**src/rtl/fetch_pkg.sv**
```systemverilog
// Shared types and constants for the instruction fetch sequencer.
package fetch_pkg;

    localparam int unsigned PC_W    = 10;
    localparam int unsigned INSTR_W = 24;

    localparam logic [INSTR_W-1:0] HALT_WORD = 24'h000000;
    localparam logic [3:0]         OP_JMP    = 4'h8;

    typedef enum logic [1:0] {
        IDLE,
        RUN,
        STOP,
        DONE
    } fetch_state_t;

    typedef struct packed {
        logic [PC_W-1:0]    pc;
        logic [INSTR_W-1:0] instr;
    } fetch_entry_t;

endpackage

```
**src/rtl/fetch_buf.sv**
```systemverilog
// Two-entry shifting output buffer; the head register drives decode directly.
module fetch_buf
    import fetch_pkg::*;
(
    input  logic         clk,
    input  logic         rst_n,
    input  logic         push,
    input  fetch_entry_t push_data,
    input  logic         pop,
    input  logic         flush,
    output fetch_entry_t head,
    output logic         head_valid,
    output logic [1:0]   count
);

    fetch_entry_t ent0_q, ent1_q, ent0_d, ent1_d;
    logic         v0_q, v1_q, v0_d, v1_d;

    // Pop shifts the second slot forward, then a push fills the first free slot.
    always_comb begin
        ent0_d = ent0_q;
        ent1_d = ent1_q;
        v0_d   = v0_q;
        v1_d   = v1_q;
        if (flush) begin
            v0_d = 1'b0;
            v1_d = 1'b0;
        end else begin
            if (pop && v0_q) begin
                ent0_d = ent1_q;
                v0_d   = v1_q;
                v1_d   = 1'b0;
            end
            if (push) begin
                if (!v0_d) begin
                    ent0_d = push_data;
                    v0_d   = 1'b1;
                end else begin
                    ent1_d = push_data;
                    v1_d   = 1'b1;
                end
            end
        end
    end

    always_ff @(posedge clk or negedge rst_n) begin
        if (!rst_n) begin
            ent0_q <= '0;
            ent1_q <= '0;
            v0_q   <= 1'b0;
            v1_q   <= 1'b0;
        end else begin
            ent0_q <= ent0_d;
            ent1_q <= ent1_d;
            v0_q   <= v0_d;
            v1_q   <= v1_d;
        end
    end

    assign head       = ent0_q;
    assign head_valid = v0_q;
    assign count      = 2'(v0_q) + 2'(v1_q);

endmodule

```
**src/rtl/instr_fetch_ctrl.sv**
```systemverilog
// Fetch sequencer: owns the PC, drives the ROM, pre-decodes jumps/HALT and
// delivers {pc, instr} to decode through a two-entry buffer.
module instr_fetch_ctrl
    import fetch_pkg::*;
#(
    parameter int unsigned ADDR_W   = PC_W,
    parameter int unsigned RESET_PC = 0
) (
    input  logic              clk,
    input  logic              rst_n,
    input  logic              start,
    output logic [ADDR_W-1:0] rom_addr,
    input  logic [23:0]       rom_instr,
    output logic              out_valid,
    input  logic              out_ready,
    output logic [23:0]       out_instr,
    output logic [ADDR_W-1:0] out_pc,
    input  logic              redirect_valid,
    input  logic [ADDR_W-1:0] redirect_pc,
    output logic              busy,
    output logic              halted
);

    fetch_state_t      state_q, state_d;
    logic [ADDR_W-1:0] pc_q, pc_d;
    logic [ADDR_W-1:0] fetch_pc_q, fetch_pc_d;
    logic              inflight_q, inflight_d;
    logic              busy_d, halted_d;

    fetch_entry_t      head, push_data;
    logic [1:0]        count;
    logic              pop, redir_ok, cap_halt, cap_jmp, issue;
    logic [2:0]        occupancy;

    assign pop       = out_valid & out_ready;
    assign redir_ok  = redirect_valid & ((state_q == RUN) | (state_q == STOP));
    assign cap_halt  = inflight_q & (rom_instr == HALT_WORD);
    assign cap_jmp   = inflight_q & (rom_instr[23:20] == OP_JMP);
    assign occupancy = 3'(count) + 3'(inflight_q);
    assign issue     = (state_q == RUN) && (occupancy < 3'd2 + 3'(pop));
    assign push_data = '{pc: PC_W'(fetch_pc_q), instr: rom_instr};

    fetch_buf u_buf (
        .clk        (clk),
        .rst_n      (rst_n),
        .push       (inflight_q),
        .push_data  (push_data),
        .pop        (pop),
        .flush      (redir_ok),
        .head       (head),
        .head_valid (out_valid),
        .count      (count)
    );

    // Later assignments win: redirect over jump/HALT over plain issue.
    always_comb begin
        state_d    = state_q;
        pc_d       = pc_q;
        fetch_pc_d = fetch_pc_q;
        inflight_d = 1'b0;
        if (issue) begin
            pc_d       = pc_q + ADDR_W'(1);
            fetch_pc_d = pc_q;
            inflight_d = 1'b1;
        end
        case (state_q)
            IDLE, DONE: if (start) begin
                state_d = RUN;
                pc_d    = ADDR_W'(RESET_PC);
            end
            RUN:     if (cap_halt) state_d = STOP;
            STOP:    if (count == 2'd0) state_d = DONE;
            default: state_d = IDLE;
        endcase
        if (cap_jmp) begin
            pc_d       = rom_instr[ADDR_W-1:0];
            inflight_d = 1'b0;
        end
        if (cap_halt) inflight_d = 1'b0;
        if (redir_ok) begin
            state_d    = RUN;
            pc_d       = redirect_pc;
            inflight_d = 1'b0;
        end
        busy_d   = (state_d == RUN) || (state_d == STOP);
        halted_d = (state_d == DONE);
    end

    always_ff @(posedge clk or negedge rst_n) begin
        if (!rst_n) begin
            state_q    <= IDLE;
            pc_q       <= ADDR_W'(RESET_PC);
            fetch_pc_q <= '0;
            inflight_q <= 1'b0;
            busy       <= 1'b0;
            halted     <= 1'b0;
        end else begin
            state_q    <= state_d;
            pc_q       <= pc_d;
            fetch_pc_q <= fetch_pc_d;
            inflight_q <= inflight_d;
            busy       <= busy_d;
            halted     <= halted_d;
        end
    end

    assign rom_addr  = pc_q;
    assign out_instr = head.instr;
    assign out_pc    = ADDR_W'(head.pc);

endmodule
```
**config.mk**
```make
export PLATFORM = ihp-sg13g2
export DESIGN_NAME = instr_fetch_ctrl
export DESIGN_NICKNAME = d
export VERILOG_FILES = /design/src/rtl/fetch_pkg.sv /design/src/rtl/fetch_buf.sv /design/src/rtl/instr_fetch_ctrl.sv
export SDC_FILE = /design/constraint.sdc
export NUM_CORES = 1
export LEC_CHECK = 0
export BUFFER_PORTS_ARGS = -buffer_cell sg13g2_buf_2
export CORE_UTILIZATION = 51
export CTS_BUF_LIST = sg13g2_buf_2
export DETAILED_ROUTE_END_ITERATION = 10
export PLACE_DENSITY = 0.79
export SYNTH_ARGS = -nofsm -noshare
export SYNTH_HDL_FRONTEND = slang
export SYNTH_SLANG_ARGS = --single-unit
```
**constraint.sdc**
```tcl
create_clock -name clk -period 1 [get_ports clk]
set_input_delay 0.1 -clock clk [delete_from_list [all_inputs] [get_ports clk]]
set_output_delay 0.1 -clock clk [all_outputs]
set_load 0.03 [all_outputs]
```
**ihp-sg13g2_excerpts/config.mk**
```make
# Excerpt of ihp-sg13g2/config.mk
# A value set with ?= is a default, which the design's own settings replace.
export DONT_USE_CELLS += \
sg13g2_lgcp_1 \
sg13g2_sighold \
sg13g2_slgcp_1 \
sg13g2_dfrbp_2
export IO_PLACER_V ?= Metal2
export IO_PLACER_H ?= Metal3
export MIN_ROUTING_LAYER    ?= Metal2
export MAX_ROUTING_LAYER    ?= Metal5
```
**ihp-sg13g2_excerpts/tech.lef**
```lef
# Excerpt of ihp-sg13g2/lef/sg13g2_tech.lef
LAYER Metal1
  TYPE ROUTING ;
  DIRECTION HORIZONTAL ;
  PITCH 0.42 ;
  WIDTH 0.16 ;
END Metal1
LAYER Metal2
  TYPE ROUTING ;
  DIRECTION VERTICAL ;
  PITCH 0.48 ;
  WIDTH 0.20 ;
END Metal2
LAYER Metal3
  TYPE ROUTING ;
  DIRECTION HORIZONTAL ;
  PITCH 0.42 ;
  WIDTH 0.20 ;
END Metal3
LAYER Metal4
  TYPE ROUTING ;
  DIRECTION VERTICAL ;
  PITCH 0.48 ;
  WIDTH 0.20 ;
END Metal4
LAYER Metal5
  TYPE ROUTING ;
  DIRECTION HORIZONTAL ;
  PITCH 0.42 ;
  WIDTH 0.20 ;
END Metal5
# Excerpt of ihp-sg13g2/lef/sg13g2_stdcell.lef
SITE CoreSite
  CLASS CORE ;
  SIZE 0.48 BY 3.78 ;
END CoreSite
```
**ihp-sg13g2_excerpts/setRC.tcl**
```tcl
# Excerpt of ihp-sg13g2/setRC.tcl
# kohm/um and pF/um, for estimates until the routed wires are extracted.
set_layer_rc -layer Metal2 -resistance 2.53519E-03 -capacitance 1.69121E-04
set_layer_rc -layer Metal3 -resistance 1.54329E-03 -capacitance 1.82832E-04
set_layer_rc -layer Metal4 -resistance 6.31424E-04 -capacitance 1.66454E-04
set_layer_rc -layer Metal5 -resistance 6.84051E-04 -capacitance 8.57431E-05
set_wire_rc -signal -resistance 2.07259E-03 -capacitance 1.73072E-04
set_wire_rc -clock -resistance 2.48603E-03 -capacitance 1.44812E-04
```
**ihp-sg13g2_excerpts/cells.lib**
```liberty
/* Parts of the Liberty data used for synthesis and timing (excerpt, values as in the source). It
   holds, for a selection of cell families, the type with the most instances after synthesis of run
   1. It also covers part of the worst setup path after layout of run 1. Some of that path's arcs
   have their delay table, in full. The other tables are samples, cut to their first index points.
   Everything else is left out. */
/* ihp-sg13g2/lib/sg13g2_stdcell_typ_1p20V_25C.lib */
library (sg13g2_stdcell_typ_1p20V_25C) {
  delay_model : table_lookup;
  capacitive_load_unit (1,pf);
  leakage_power_unit : "1pW";
  time_unit : "1ns";
  voltage_unit : "1V";
  nom_temperature : 25;
  nom_voltage : 1.2;
  operating_conditions (sg13g2_stdcell_typ_1p20V_25C) {
    process : 1;
    temperature : 25;
    voltage : 1.2;
  }
  lu_table_template (TIMING_DELAY_7x7ds1) {
    variable_1 : input_net_transition;
    variable_2 : total_output_net_capacitance;
  }
  power_lut_template (passive_POWER_7x1ds1) {
    variable_1 : input_transition_time;
  }
  cell (sg13g2_a22oi_1) {
    area : 10.8486;
    cell_leakage_power : 138.865;
    pin (Y) {
      direction : "output";
      function : "!((A1*A2)+(B1*B2))";
    }
    pin (A1) {
      direction : "input";
      capacitance : 0.00310361;
      rise_capacitance : 0.00308057;
      fall_capacitance : 0.00312665;
    }
    pin (A2) {
      direction : "input";
      capacitance : 0.00309569;
      rise_capacitance : 0.00314706;
      fall_capacitance : 0.00304433;
    }
    pin (B1) {
      direction : "input";
      capacitance : 0.00303787;
      rise_capacitance : 0.00317505;
      fall_capacitance : 0.0029007;
    }
    pin (B2) {
      direction : "input";
      capacitance : 0.00301539;
      rise_capacitance : 0.00307879;
      fall_capacitance : 0.002952;
    }
  }
  cell (sg13g2_buf_2) {
    area : 9.072;
    pin (X) {
      direction : "output";
      function : "A";
      timing () {
        related_pin : "A";
        timing_sense : positive_unate;
        timing_type : combinational;
        cell_fall (TIMING_DELAY_7x7ds1) {
          index_1 ("0.0186, 0.0966, 0.174, 0.3294, 0.6408, 1.263, 2.5074");
          index_2 ("0.001, 0.0468, 0.078, 0.1296, 0.216, 0.36, 0.6");
          values ( \
            "0.0610477, 0.122568, 0.157706, 0.215185, 0.311077, 0.470558, 0.736255", \
            "0.0973287, 0.160149, 0.195372, 0.252816, 0.348678, 0.508213, 0.773823", \
            "0.121182, 0.185907, 0.221283, 0.278717, 0.374545, 0.533945, 0.799671", \
            "0.154834, 0.224317, 0.259635, 0.317004, 0.4127, 0.572011, 0.837483", \
            "0.200369, 0.278554, 0.314848, 0.371552, 0.466412, 0.625818, 0.890958", \
            "0.25536, 0.348347, 0.386094, 0.442896, 0.537948, 0.696205, 0.961124", \
            "0.323575, 0.436744, 0.478766, 0.539276, 0.635419, 0.794093, 1.05872" \
          );
        }
      }
    }
    pin (A) {
      direction : "input";
      capacitance : 0.00261926;
      rise_capacitance : 0.002663;
      fall_capacitance : 0.00257552;
    }
  }
  cell (sg13g2_dfrbpq_1) {
    area : 48.9888;
    cell_leakage_power : 510.516;
    pin (Q) {
      direction : "output";
      function : "IQ";
    }
    pin (CLK) {
      direction : "input";
      capacitance : 0.00276968;
      rise_capacitance : 0.00296935;
      fall_capacitance : 0.00253673;
      internal_power () {
        rise_power (passive_POWER_7x1ds1) {
          index_1 ("0.0186, 0.0966");
          values ( \
            "0.0110468, 0.0106605" \
          );
        }
      }
    }
    pin (D) {
      direction : "input";
      capacitance : 0.00141962;
      rise_capacitance : 0.00140953;
      fall_capacitance : 0.00142972;
    }
    pin (RESET_B) {
      direction : "input";
      capacitance : 0.00508666;
      rise_capacitance : 0.00509659;
      fall_capacitance : 0.00507838;
    }
    ff (IQ,IQN) {
      clear : "RESET_B'";
      clocked_on : "CLK";
      next_state : "D";
    }
  }
  cell (sg13g2_dfrbpq_2) {
    area : 50.8032;
    pin (Q) {
      direction : "output";
      function : "IQ";
      timing () {
        related_pin : "CLK";
        timing_sense : non_unate;
        timing_type : rising_edge;
        cell_rise (TIMING_DELAY_7x7ds1) {
          index_1 ("0.0186, 0.0966, 0.174, 0.3294, 0.6408, 1.263, 2.5074");
          index_2 ("0.001, 0.0468, 0.078, 0.1296, 0.216, 0.36, 0.6");
          values ( \
            "0.167479, 0.239245, 0.282804, 0.354412, 0.474129, 0.673521, 1.006", \
            "0.205028, 0.276785, 0.320311, 0.392013, 0.511729, 0.711206, 1.04357", \
            "0.230715, 0.302456, 0.345941, 0.417511, 0.537241, 0.736556, 1.0695", \
            "0.269105, 0.340814, 0.384362, 0.455974, 0.575667, 0.774967, 1.10725", \
            "0.3243, 0.396061, 0.439583, 0.511148, 0.630938, 0.830225, 1.16242", \
            "0.400433, 0.47233, 0.515871, 0.587529, 0.707205, 0.906748, 1.23883", \
            "0.502744, 0.575123, 0.618683, 0.690349, 0.810033, 1.00941, 1.34157" \
          );
        }
      }
    }
    pin (CLK) {
      direction : "input";
      capacitance : 0.00277906;
      rise_capacitance : 0.00297907;
      fall_capacitance : 0.00254571;
    }
    pin (D) {
      direction : "input";
      capacitance : 0.00142328;
      rise_capacitance : 0.00141333;
      fall_capacitance : 0.00143324;
    }
    pin (RESET_B) {
      direction : "input";
      capacitance : 0.00513072;
      rise_capacitance : 0.00514108;
      fall_capacitance : 0.00512209;
    }
    ff (IQ,IQN) {
      clear : "RESET_B'";
      clocked_on : "CLK";
      next_state : "D";
    }
  }
  cell (sg13g2_nor2b_2) {
    area : 12.7008;
    pin (Y) {
      direction : "output";
      function : "!(A+!B_N)";
      timing () {
        related_pin : "B_N";
        timing_sense : positive_unate;
        timing_type : combinational;
        cell_rise (TIMING_DELAY_7x7ds1) {
          index_1 ("0.0186, 0.0966, 0.174, 0.3294, 0.6408, 1.263, 2.5074");
          index_2 ("0.001, 0.0468, 0.078, 0.1296, 0.216, 0.36, 0.6");
          values ( \
            "0.0785573, 0.213982, 0.30378, 0.452294, 0.700361, 1.11411, 1.80351", \
            "0.116584, 0.252127, 0.34221, 0.490906, 0.739416, 1.15316, 1.84362", \
            "0.14183, 0.278166, 0.368214, 0.51686, 0.765546, 1.17908, 1.86885", \
            "0.178896, 0.316831, 0.406917, 0.555457, 0.803968, 1.21797, 1.90772", \
            "0.230183, 0.372619, 0.462722, 0.611102, 0.859727, 1.27363, 1.96328", \
            "0.299348, 0.451771, 0.541562, 0.690273, 0.938432, 1.35275, 2.04218", \
            "0.39223, 0.563752, 0.653312, 0.801278, 1.05065, 1.46385, 2.15312" \
          );
        }
      }
    }
    pin (A) {
      direction : "input";
      capacitance : 0.00567165;
      rise_capacitance : 0.00582798;
      fall_capacitance : 0.00551533;
    }
    pin (B_N) {
      direction : "input";
      capacitance : 0.00268047;
      rise_capacitance : 0.00272502;
      fall_capacitance : 0.00263592;
    }
  }
  cell (sg13g2_o21ai_1) {
    area : 9.072;
    cell_leakage_power : 126.64;
    pin (Y) {
      direction : "output";
      function : "!((A1+A2)*B1)";
    }
    pin (A1) {
      direction : "input";
      capacitance : 0.00337155;
      rise_capacitance : 0.00346418;
      fall_capacitance : 0.00327892;
    }
    pin (A2) {
      direction : "input";
      capacitance : 0.0033406;
      rise_capacitance : 0.00352754;
      fall_capacitance : 0.00315366;
    }
    pin (B1) {
      direction : "input";
      capacitance : 0.00320963;
      rise_capacitance : 0.00329962;
      fall_capacitance : 0.00311964;
    }
  }
}
```
# ---- The excerpt's cells in the synthesized netlist of run 1
# cell_type n total_area_um2
set synth_cell_usage {}
lappend synth_cell_usage {dfrbpq_1 95 4653.9}
lappend synth_cell_usage {o21ai_1 54 489.9}
lappend synth_cell_usage {a22oi_1 46 499.0}
lappend synth_cell_usage {buf_2 11 99.8}
lappend synth_cell_usage {nor2b_2 1 12.7}
lappend synth_cell_usage {{types not in the excerpt (27)} 170 2179.1}
lappend synth_cell_usage {total 377 7934.4}

# ---- Worst setup path after layout of run 1, arc by arc
# Loads are pin plus wire capacitance. Wire resistance can move a delay away from a plain table lookup.
dict set report layout_path_start {
  path_type {register -> register}
  launch_clock_arrival_ns 0.3489
}
# cell_type arc edges wire_delay_in_ns input_slew_ns fanout load_cap_pF arc_delay_ns t_out_ns
set layout_arcs {}
lappend layout_arcs {dfrbpq_2 CLK->Q rise->rise 0.0000 0.0916 3 0.0168 0.2272 0.5761}
lappend layout_arcs {nor2b_2 B_N->Y rise->rise 0.0003 0.0469 3 0.0178 0.1419 0.7182}
lappend layout_arcs {buf_2 A->X rise->rise 0.0002 0.0921 2 0.0098 0.1050 0.8234}
lappend layout_arcs {nand3_1 C->Y rise->fall 0.0002 0.0339 2 0.0083 0.1069 0.9305}
lappend layout_arcs {buf_2 A->X fall->fall 0.0001 0.1059 2 0.0234 0.1307 1.0613}
lappend layout_arcs {buf_8 A->X fall->fall 0.0004 0.0494 7 0.0521 0.0951 1.1568}
lappend layout_arcs {o21ai_1 A2->Y fall->rise 0.0005 0.0347 1 0.0080 0.1144 1.2717}
dict set report layout_path_end {
  arrival_ns 1.2718
  required_time_ns 1.1930
  setup_slack_ns -0.0788
}

==> implementation parameters, run 1 <==
Parameter                              Value

Status
  Status    complete, but fails checks
  Failing checks    fanout limit, setup timing

STA
  Number of max-fanout violations in the final report    1
  Max-slew headroom at the worst pin    90.5%
  WHS    0.0403 ns
  Maximum frequency from static timing analysis    0.927 GHz
  Setup repair after global routing missed its margin    true
  Setup-failing EPs final    85
  Final Slew Violations    0
  Final worst path period need    1.08 ns
  Maximum clock skew at final layout    0.0243 ns
  Final hold violation count    0
  Setup WS post-layout    -0.0788 ns
  Period utilisation layout    108%
  Worst Tran Pin Value    0.237 ns
  Setup TNS    -3.79 ns

Synthesis
  Share of Yosys cell area claimed by the top area cell type    58.7%
  Distinct cells, synth    32
  Warning count from the yosys run    1
  Seq/Total Area, Yosys    58.7%
  Top cells by area, synth    sg13g2_dfrbpq_1 (59%), sg13g2_mux2_1 (8.7%), sg13g2_a22oi_1 (6.3%)
  Cell area after synthesis    0.00794 mm^2
  Synthesized Nets    416
  Most area-hungry cell type in the Yosys netlist    sg13g2_dfrbpq_1
  Post-synthesis area per instance    21.1 um^2
  Cell count after synthesis    377
  Number of flip-flops and latches in the synthesized netlist    95

Routing
  Overall routed net length    18500 um
  DRC    0
  Antenna Violating Nets Remaining    0
  DRT Pass-1 Iters    4
  Vias per Instance    6.30
  Avg WL per Cell    30.3 um
  Violation count after the first detailed-routing iteration    301
  Via count    3853

Clocking
  Number of levels the H-tree was split into    4
  Clk Latency, worst-skew pair    0.35 ns
  Max Buffers Root-to-Sink    2
  Root buffer cell    sg13g2_buf_2
  Reg clk slew, reported paths    0.09 ns
  CTS buffer count    17
  CTS tree    done
  Clock Sink Count    95

Min path
  Min-Delay Endpoint    u_buf.ent1_q[19]
  Hold Path Stages    3
  Launch point of the worst hold path    rom_instr[19]
  Type of the most critical hold path    in2reg

Power and ir drop
  Power density normalized to cell area    896 mW/mm^2
  Leakage    364 nW
  Int Pwr    0.00764 W
  Clock power frac    14.6%
  Sw Ratio    21.8%
  Switching Power    0.00213 W
  Comb power frac    19.2%
  Fraction of power consumed by sequential logic    66.2%
  Peak supply drop    0.0125 V

Setup path
  Crit path largest cell delay    0.23 ns
  Critical path data required time    1.19 ns
  Worst r2r path cells    6
  CP Max Fanout    7
  Arrival time at the worst endpoint    1.27 ns
  Slowest stage cell on the critical path    sg13g2_dfrbpq_2
  Capturing point of the worst reg2reg path    fetch_pc_q[7]
  Cell breakdown of the critical path    nor2b_2 -> buf_2 -> nand3_1 -> buf_2 -> buf_8 -> o21ai_1
  Element type at the critical path start    flop
  Most common cell on crit path    sg13g2_buf_2
  Minimum setup slack among reg-to-reg paths    -0.08 ns
  Start of the worst register-to-register path    state_q[0]
  Critical path endpoint category    flop
  Type of the worst setup path    reg2reg

Placement
  DP Wirelength    13500 um
  Weighted congestion reported at the end of routability-driven placement    0.521
  Buffers on Ports    85
  Cell Area, Placed    0.00967 mm^2
  Number of cells in the design after placement    541

Floorplanning
  Area inside the core boundary    0.0150 mm^2
  Width of the die    160 um
  Row count    32
  Initial cell density of the core    52.8%
  Die outline area    0.0255 mm^2
  Top Ports    86
  Number of well taps    0
  DIE HEIGHT    160 um

Final layout
  Antenna diode instance count    0
  Commonest non-fill, non-tap cell in the layout    sg13g2_buf_2
  Final instance count without filler cells    612
  Commonest cells after routing, fill and taps aside    sg13g2_buf_2 (130), sg13g2_dfrbpq_1 (86), sg13g2_buf_1 (61), sg13g2_o21ai_1 (54), sg13g2_a22oi_1 (46)
  Final cell area excluding filler cells    0.0109 mm^2
  Final core utilization    72.5%
  Final nets    639
  Fraction of layout cells with a size suffix above 1    39.2%
  Area added between synthesis and finish    37.4%

GRT
  Number of global-route vias before repair    3964
  Largest net degree at the start of global routing    17
  All-layer global routing usage    9.77%
  Global route overflow    0
  Number of antenna violations at the first check in global routing    0
  Global-route wire length before repair    28200 um

Job
  MaxCap Viol Count    0
-- worst max-delay path by stage --
stage / end / slack, ns / cells after the start / startpoint
4_1_cts: u_buf.ent1_q[26] / -0.06 / 6 / state_q[1]
6_report: fetch_pc_q[7] / -0.08 / 6 / state_q[0]
3_5_place_dp: state_q[0] / -0.22 / 7 / rom_instr[14]
5_1_grt: fetch_pc_q[7] / -0.15 / 6 / u_buf.head_valid
2_1_floorplan: fetch_pc_q[2] / -0.05 / 6 / u_buf.head_valid
3_3_place_gp: state_q[0] / -0.22 / 7 / rom_instr[14]
-- repair_timing --
action / 4_1_cts / 5_1_grt
pin swaps: 36 / 14
setup buffers: 13 / 9
gates resized for setup: 34 / 25
endpoints found under the setup margin: 90 / 96
hold buffers: 18 / 2
hold endpoints to repair: 21 / 2
-- cell usage after synthesis (all sizes together) --
library cell,instances
nand2,44
a22oi,46
xnor2,2
nand4,4
nand3,5
and4,1
inv,6
xor2,9
nor3,3
a21o,1
nor4,8
nor2,4
o21ai,54
dfrbpq,95
a21oi,1
or3,2
nand2b,5
or2,3
nor2b,4
mux2,43
and3,1
and2,7
buf,26
nand3b,3
-- final cells by class --
type / instances / area (um^2)
Clock buffer: 30 / 272
Clock inverter: 1 / 5.44
Fill cell: 619 / 4140
Inverter: 6 / 32.7
Multi-Input combinational cell: 250 / 2970
Sequential cell: 95 / 4670
Timing Repair Buffer: 230 / 2950
-- registers in the layout, summed over array words and instances, names as in the netlist, 2 cells and up --
| name | count |
|---|---|
| u_buf.head | 34 |
| state_q | 2 |
| u_buf.ent1_q | 34 |
| rom_addr | 10 |
| fetch_pc_q | 10 |
-- per-stage QoR --
| stage | setup WS, ns | total power (W) |
|---|---|---|
| after floorplan | -0.0542 | 0.00745 |
| final | -0.0788 | 0.00977 |
| after global placement | -0.217 | 0.00814 |
| after detailed placement | -0.223 | 0.00823 |
| after global routing | -0.152 | 0.0101 |
| after CTS | -0.0553 | 0.00970 |
-- worst max-delay path: cells and delay by family, from the launching register on --
| family | cells | cell delay (ns) |
|---|---|---|
| simple gates | 2 | 0.25 |
| buf+inv | 3 | 0.33 |
| flops | 1 | 0.23 |
| compound gates | 1 | 0.11 |
-- layer usage --
layer   GRT usage (%)  share of wire [%]  up-vias  routed length, um
Metal1              -                  -     1903                  -
Metal2           25.0                 52     1813               9670
Metal3           15.0                 43      131               7910
Metal4          0.355                5.0        6                921
Metal5              0               0.22        -                 40
-- power by group through the flow --
stage | clock [W] | combinational (W) | sequential, W
after global placement | 0 | 0.00161 | 0.00652
after floorplan | 0 | 0.000673 | 0.00678
final | 0.00142 | 0.00187 | 0.00647
after detailed placement | 0 | 0.00167 | 0.00656
after global routing | 0.00158 | 0.00201 | 0.00652
after CTS | 0.00143 | 0.00182 | 0.00646
-- kinds of logic after synthesis --
| kind of cell | Yosys count | share of synthesized area, % |
|---|---|---|
| buffers and inverters | 32 | 6.08 |
| xor gates and xnor gates | 11 | 2.01 |
| muxes | 43 | 9.95 |
| AOI/OAI and AO/OA | 102 | 12.8 |
| and+or+nand+nor | 94 | 10.5 |
| DFF | 95 | 58.7 |
Note: power is estimated with default switching activity, not from simulation.
==> run 2: changes to the inputs <==
--- a/config.mk
+++ b/config.mk
@@ -6,6 +6,7 @@
 export NUM_CORES = 1
 export LEC_CHECK = 0
 export BUFFER_PORTS_ARGS = -buffer_cell sg13g2_buf_2
+export CORE_ASPECT_RATIO = 1.5
 export CORE_UTILIZATION = 51
 export CTS_BUF_LIST = sg13g2_buf_2
 export DETAILED_ROUTE_END_ITERATION = 10
==> implementation parameters, run 2 (synthesized netlist as in run 1, its figures left out) <==
Parameter                              Value

Status
  Status    complete, but fails checks (unchanged)
  Failing checks    fanout limit, setup timing (unchanged)

STA
  Worst Tran Pin Value    0.254 ns (was 0.237 ns)
  Final worst path period need    1.20 ns (was 1.08 ns)
  Maximum clock skew at final layout    0.0265 ns (was 0.0243 ns)
  Max-slew headroom at the worst pin    89.9% (was 90.5%)
  Maximum frequency from static timing analysis    0.831 GHz (was 0.927 GHz)
  Setup repair after global routing missed its margin    true (unchanged)
  Number of max-fanout violations in the final report    1 (unchanged)
  Setup WS post-layout    -0.203 ns (was -0.0788 ns)
  Setup TNS    -13.38 ns (was -3.79 ns)
  Period utilisation layout    120% (was 108%)
  Setup-failing EPs final    90 (was 85)
  Final Slew Violations    0 (unchanged)
  Final hold violation count    0 (unchanged)

Setup path
  Cell breakdown of the critical path    xor2_1 -> nand2_2 -> o21ai_1 -> buf_2 -> buf_8 -> buf_1 -> nand2_2 -> o21ai_1 (was nor2b_2 -> buf_2 -> nand3_1 -> buf_2 -> buf_8 -> o21ai_1)
  Critical path data required time    1.22 ns (was 1.19 ns)
  CP Max Fanout    6 (was 7)
  Element type at the critical path start    flop (unchanged)
  Arrival time at the worst endpoint    1.42 ns (was 1.27 ns)
  Crit path largest cell delay    0.23 ns (about the same)
  Critical path endpoint category    flop (unchanged)
  Slowest stage cell on the critical path    sg13g2_dfrbpq_2 (unchanged)
  Type of the worst setup path    reg2reg (unchanged)

Floorplanning
  Initial cell density of the core    51.8% (was 52.8%)
  Width of the die    137 um (was 160 um)
  Row count    40 (was 32)
  Number of well taps    0 (unchanged)
  Die outline area    0.0257 mm^2 (was 0.0255 mm^2)
  Area inside the core boundary    0.0153 mm^2 (was 0.0150 mm^2)
  DIE HEIGHT    188 um (was 160 um)
  Top Ports    86 (unchanged)

Routing
  Antenna Violating Nets Remaining    0 (unchanged)
  Wire length on Metal2    11700 um (was 9670 um)
  DRT Pass-1 Iters    4 (unchanged)
  Overall routed net length    20400 um (was 18500 um)
  Highest metal layer used by the detailed router    Metal4 (was Metal5)
  Violation count after the first detailed-routing iteration    323 (was 301)
  Avg WL per Cell    31.9 um (was 30.3 um)
  Vias per Instance    6.56 (was 6.30)
  Via count    4197 (was 3853)
  Metal4 routed wirelength    1550 um (was 921 um)
  DRC    0 (unchanged)
  Metal3 wirelength from detailed routing    7210 um (was 7910 um)

Power and ir drop
  Power density normalized to cell area    880 mW/mm^2 (was 896 mW/mm^2)
  Peak supply drop    0.0157 V (was 0.0125 V)
  PnR Total Power    0.00991 W (was 0.00977 W)
  Leakage    371 nW (was 364 nW)

GRT
  All-layer global routing usage    9.69% (was 9.77%)
  Global-route wire length before repair    28100 um (was 28200 um)
  Largest net degree at the start of global routing    17 (unchanged)
  Global route overflow    0 (unchanged)
  Number of antenna violations at the first check in global routing    0 (unchanged)
  Number of global-route vias before repair    3940 (was 3964)

Placement
  DP Wirelength    13500 um (about the same)
  Cell Area, Placed    0.00965 mm^2 (was 0.00967 mm^2)
  Buffers on Ports    85 (unchanged)
  Weighted congestion reported at the end of routability-driven placement    0.522 (was 0.521)

Final layout
  Final cell area excluding filler cells    0.0113 mm^2 (was 0.0109 mm^2)
  Final core utilization    73.6% (was 72.5%)
  Area added between synthesis and finish    42.0% (was 37.4%)
  Commonest cells after routing, fill and taps aside    sg13g2_buf_2 (134), sg13g2_dfrbpq_1 (85), sg13g2_buf_1 (73), sg13g2_o21ai_1 (54), sg13g2_a22oi_1 (46) (was sg13g2_buf_2 (130), sg13g2_dfrbpq_1 (86), sg13g2_buf_1 (61), sg13g2_o21ai_1 (54), sg13g2_a22oi_1 (46))
  Antenna diode instance count    0 (unchanged)
  Commonest non-fill, non-tap cell in the layout    sg13g2_buf_2 (unchanged)
  Final nets    667 (was 639)
  Fraction of layout cells with a size suffix above 1    39.4% (was 39.2%)

Clocking
  Clock Sink Count    95 (unchanged)
  Number of levels the H-tree was split into    4 (unchanged)
  CTS tree    done (unchanged)
  Clk Latency, worst-skew pair    0.37 ns (was 0.35 ns)
  Max Buffers Root-to-Sink    2 (unchanged)
  Root buffer cell    sg13g2_buf_2 (unchanged)
  CTS buffer count    17 (unchanged)
  Reg clk slew, reported paths    0.10 ns (was 0.09 ns)

Min path
  Type of the most critical hold path    in2reg (unchanged)

Job
  MaxCap Viol Count    0 (unchanged)
-- run 2: cell types whose count changed in the layout (fill, tap and decap cells not counted), sizes merged --
cell / before / now
buf: 240 / 263
dlygate4sd3: 20 / 25
-- run 2: critical path: cells and delay by family, from the launching register on --
family	cells	cell delay (ns)
AO/OA/AOI/OAI	2	0.16
XOR/XNOR	1	0.18
buffers and inverters	3	0.32
flip-flops	1	0.23
AND/OR/NAND/NOR	2	0.16
-- run 2: layer usage --
metal,GRT usage [%],vias to the layer above
Metal1,-,1959
Metal2,27.9,2007
Metal3,12.3,231
Metal5,0,-
Metal4,0.702,0
-- run 2: stage by stage --
stage	cells	setup slack (ns)	hold slack, ns
floorplan	377	-0.0542	0.197
global placement	555	-0.289	0.270
detailed placement	555	-0.273	0.275
CTS	624	-0.0955	0.00543
global route	640	-0.227	0.00545
finish	640	-0.203	0.0540
-- run 2: layout make-up --
type                       count  area [um^2]
clock inverter                 1         5.44
inverter                       6         32.7
fill                         595         4050
clock buffer                  30          272
timing repair buffer         258         3310
multi-input combinational    250         2970
sequential                    95         4670
-- run 2: repair_timing --
action,CTS,global route
cloned,0,0
hold buffers,21,4
endpoints found under the hold margin,25,4
setup buffers,17,15
endpoints found under the setup margin,89,97
resized for setup,32,58
pin swaps,16,26
-- run 2: worst paths after layout --
| kind | start | slack [ns] | depth (start not counted) | endpoint |
|---|---|---|---|---|
| hold / removal | rom_instr[5] | 0.05 | 3 | u_buf.ent1_q[5] |
| setup reg to reg | state_q[1] | -0.20 | 8 | u_buf.head[26] |
| max in group asynchronous | rst_n | 0.29 | 4 | u_buf.ent1_q[5] |
| min in group asynchronous | rst_n | 0.37 | 2 | u_buf.head[3] |
| hold reg to reg | u_buf.head[6] | 0.29 | 2 | u_buf.head[6] |
| setup / recovery | state_q[1] | -0.20 | 8 | u_buf.head[26] |
-- run 2: where the power goes --
group          internal (W)  total, W  switching (W)
clock              0.000581   0.00144       0.000856
combinational      0.000993   0.00198       0.000990
sequential          0.00613   0.00649       0.000362
==> run 3: changes to the inputs <==
--- a/config.mk
+++ b/config.mk
@@ -10,7 +10,7 @@
 export CORE_UTILIZATION = 51
 export CTS_BUF_LIST = sg13g2_buf_2
 export DETAILED_ROUTE_END_ITERATION = 10
-export PLACE_DENSITY = 0.79
+export PLACE_DENSITY_LB_ADDON = 0.3
 export SYNTH_ARGS = -nofsm -noshare
 export SYNTH_HDL_FRONTEND = slang
 export SYNTH_SLANG_ARGS = --single-unit
==> implementation parameters, run 3 (synthesized netlist as in run 1, its figures left out) <==
Parameter                              Value

Setup path
  Critical path data required time    1.22 ns (about the same)
  Type of the worst setup path    reg2reg (unchanged)
  Critical path endpoint category    flop (unchanged)
  Arrival time at the worst endpoint    1.33 ns (was 1.42 ns)
  Element type at the critical path start    flop (unchanged)
  CP Max Fanout    5 (was 6)

Routing
  Violation count after the first detailed-routing iteration    293 (was 323)
  Antenna Violating Nets Remaining    0 (unchanged)
  Metal4 routed wirelength    966 um (was 1550 um)
  Wire length on Metal2    10000 um (was 11700 um)
  Vias per Instance    6.22 (was 6.56)
  DRT Pass-1 Iters    4 (unchanged)
  Via count    3892 (was 4197)
  Avg WL per Cell    28.5 um (was 31.9 um)
  DRC    0 (unchanged)
  Overall routed net length    17900 um (was 20400 um)
  Metal3 wirelength from detailed routing    6790 um (was 7210 um)

Final layout
  Antenna diode instance count    0 (unchanged)
  Area added between synthesis and finish    37.4% (was 42.0%)
  Final instance count without filler cells    626 (was 640)
  Final nets    652 (was 667)
  Fraction of layout cells with a size suffix above 1    39.1% (was 39.4%)
  Final core utilization    71.2% (was 73.6%)
  Fill cell count    676 (was 595)
  Commonest cells after routing, fill and taps aside    sg13g2_buf_2 (144), sg13g2_dfrbpq_1 (85), sg13g2_buf_1 (64), sg13g2_o21ai_1 (54), sg13g2_a22oi_1 (46) (was sg13g2_buf_2 (134), sg13g2_dfrbpq_1 (85), sg13g2_buf_1 (73), sg13g2_o21ai_1 (54), sg13g2_a22oi_1 (46))
  Commonest non-fill, non-tap cell in the layout    sg13g2_buf_2 (unchanged)

Power and ir drop
  Sw Ratio    21.4% (was 22.3%)
  Peak supply drop    0.00907 V (was 0.0157 V)
  Fraction of power consumed by sequential logic    66.4% (was 65.5%)
  Leakage    371 nW (about the same)
  Int Pwr    0.00766 W (was 0.00770 W)
  Switching Power    0.00208 W (was 0.00221 W)
  Comb power frac    18.9% (was 20.0%)
  Power density normalized to cell area    893 mW/mm^2 (was 880 mW/mm^2)
  Clock power frac    14.7% (was 14.5%)

Floorplanning
  Row count    40 (unchanged)
  Area inside the core boundary    0.0153 mm^2 (unchanged)
  DIE HEIGHT    188 um (unchanged)
  Die outline area    0.0257 mm^2 (unchanged)
  Initial cell density of the core    51.8% (unchanged)
  Number of well taps    0 (unchanged)
  Width of the die    137 um (unchanged)
  Top Ports    86 (unchanged)

Status
  Failing checks    fanout limit, setup timing (unchanged)
  Status    complete, but fails checks (unchanged)

STA
  Worst Tran Pin Value    0.251 ns (was 0.254 ns)
  Period utilisation layout    111% (was 120%)
  Max-slew headroom at the worst pin    90.0% (was 89.9%)
  Maximum frequency from static timing analysis    0.901 GHz (was 0.831 GHz)
  Number of max-fanout violations in the final report    1 (unchanged)
  Final worst path period need    1.11 ns (was 1.20 ns)
  Setup WS post-layout    -0.110 ns (was -0.203 ns)
  Final Slew Violations    0 (unchanged)
  Final hold violation count    0 (unchanged)
  Setup repair after global routing missed its margin    true (unchanged)
  Maximum clock skew at final layout    0.0166 ns (was 0.0265 ns)
  Setup-failing EPs final    85 (was 90)

Clocking
  Clock Sink Count    95 (unchanged)
  Max Buffers Root-to-Sink    2 (unchanged)
  Reg clk slew, reported paths    0.08 ns (was 0.10 ns)
  Number of levels the H-tree was split into    4 (unchanged)
  CTS buffer count    17 (unchanged)
  CTS tree    done (unchanged)
  Clk Latency, worst-skew pair    0.36 ns (was 0.37 ns)
  Root buffer cell    sg13g2_buf_2 (unchanged)

Placement
  Pre-CTS setup slack    -0.312 ns (was -0.273 ns)
  DP Wirelength    13100 um (was 13500 um)
  Buffers on Ports    85 (unchanged)
  Number of cells in the design after placement    548 (was 555)
  Weighted congestion reported at the end of routability-driven placement    0.525 (was 0.522)

Min path
  Type of the most critical hold path    in2reg (unchanged)

GRT
  Global route overflow    0 (unchanged)
  Number of antenna violations at the first check in global routing    0 (unchanged)
  Largest net degree at the start of global routing    17 (unchanged)
  Global-route wire length before repair    26600 um (was 28100 um)
  All-layer global routing usage    9.30% (was 9.69%)
  Number of global-route vias before repair    3799 (was 3940)

Job
  MaxCap Viol Count    0 (unchanged)
==> run 3: cell count changes in the layout (fill, tap and decap cells not counted), sizes merged <==
cell	before	now
dlygate4sd3	25	29
buf	263	245
==> run 3: routing by layer <==
metal   vias to the layer above  GRT usage (%)  part of all wire, %
Metal3                      124           12.6                   38
Metal1                     1924              -                    -
Metal5                        -              0                 0.36
Metal4                        5          0.144                  5.4
Metal2                     1839           26.3                   56
==> run 3: final timing paths <==
check | start | endpoint | slack [ns] | cells after the start
setup / recovery | u_buf.v1_q | rom_addr[6] | -0.11 | 7
hold / removal | rom_instr[7] | u_buf.ent1_q[7] | 0.07 | 3
max in group asynchronous | rst_n | u_buf.head[4] | 0.63 | 3
min in group asynchronous | rst_n | u_buf.ent1_q[14] | 0.10 | 2
hold reg to reg | u_buf.head[13] | u_buf.head[13] | 0.29 | 2
setup reg to reg | u_buf.v1_q | rom_addr[6] | -0.11 | 7
==> run 3: what timing repair did <==
action | CTS | global route
gates resized for setup | 25 | 36
setup buffers | 13 | 5
endpoints found under the setup margin | 87 | 96
hold endpoints to repair | 25 | 12
pin swaps | 25 | 10
hold buffers | 20 | 9
==> run 3: cell type report <==
type	instances	area [um^2]	share of cell area, %
Inverter	6	32.7	0.300
Clock inverter	1	5.44	0.0499
Clock buffer	31	281	2.58
Sequential cell	95	4670	42.8
Timing Repair Buffer	243	2930	26.9
Multi-Input combinational cell	250	2980	27.3
==> run 3: critical path, cell delays in order, from the launching register on <==
cell             delay [ns]
sg13g2_dfrbpq_2        0.22
sg13g2_buf_1           0.08
sg13g2_nand3b_1        0.06
sg13g2_nand4_1         0.14
sg13g2_buf_2           0.14
sg13g2_or3_1           0.14
sg13g2_xor2_1          0.10
sg13g2_o21ai_1         0.08
==> run 3: power by group through the flow <==
stage / registers, W / logic [W] / clock network (W)
3_5_place_dp: 0.00656 / 0.00165 / 0
3_3_place_gp: 0.00653 / 0.00161 / 0
2_1_floorplan: 0.00678 / 0.000673 / 0
6_report: 0.00647 / 0.00184 / 0.00143
4_1_cts: 0.00646 / 0.00174 / 0.00145
5_1_grt: 0.00651 / 0.00198 / 0.00161
==> run 3: stage by stage <==
step,hold slack [ns],power [W],setup TNS (ns),instance area (um^2)
global route,0.00958,0.0101,-9.25,10900
floorplan,0.197,0.00745,-2.03,8080
CTS,0.00236,0.00964,-3.40,10500
detailed placement,0.275,0.00821,-6.38,9610
finish,0.0718,0.00974,-4.47,10900
global placement,0.268,0.00814,-4.33,9610
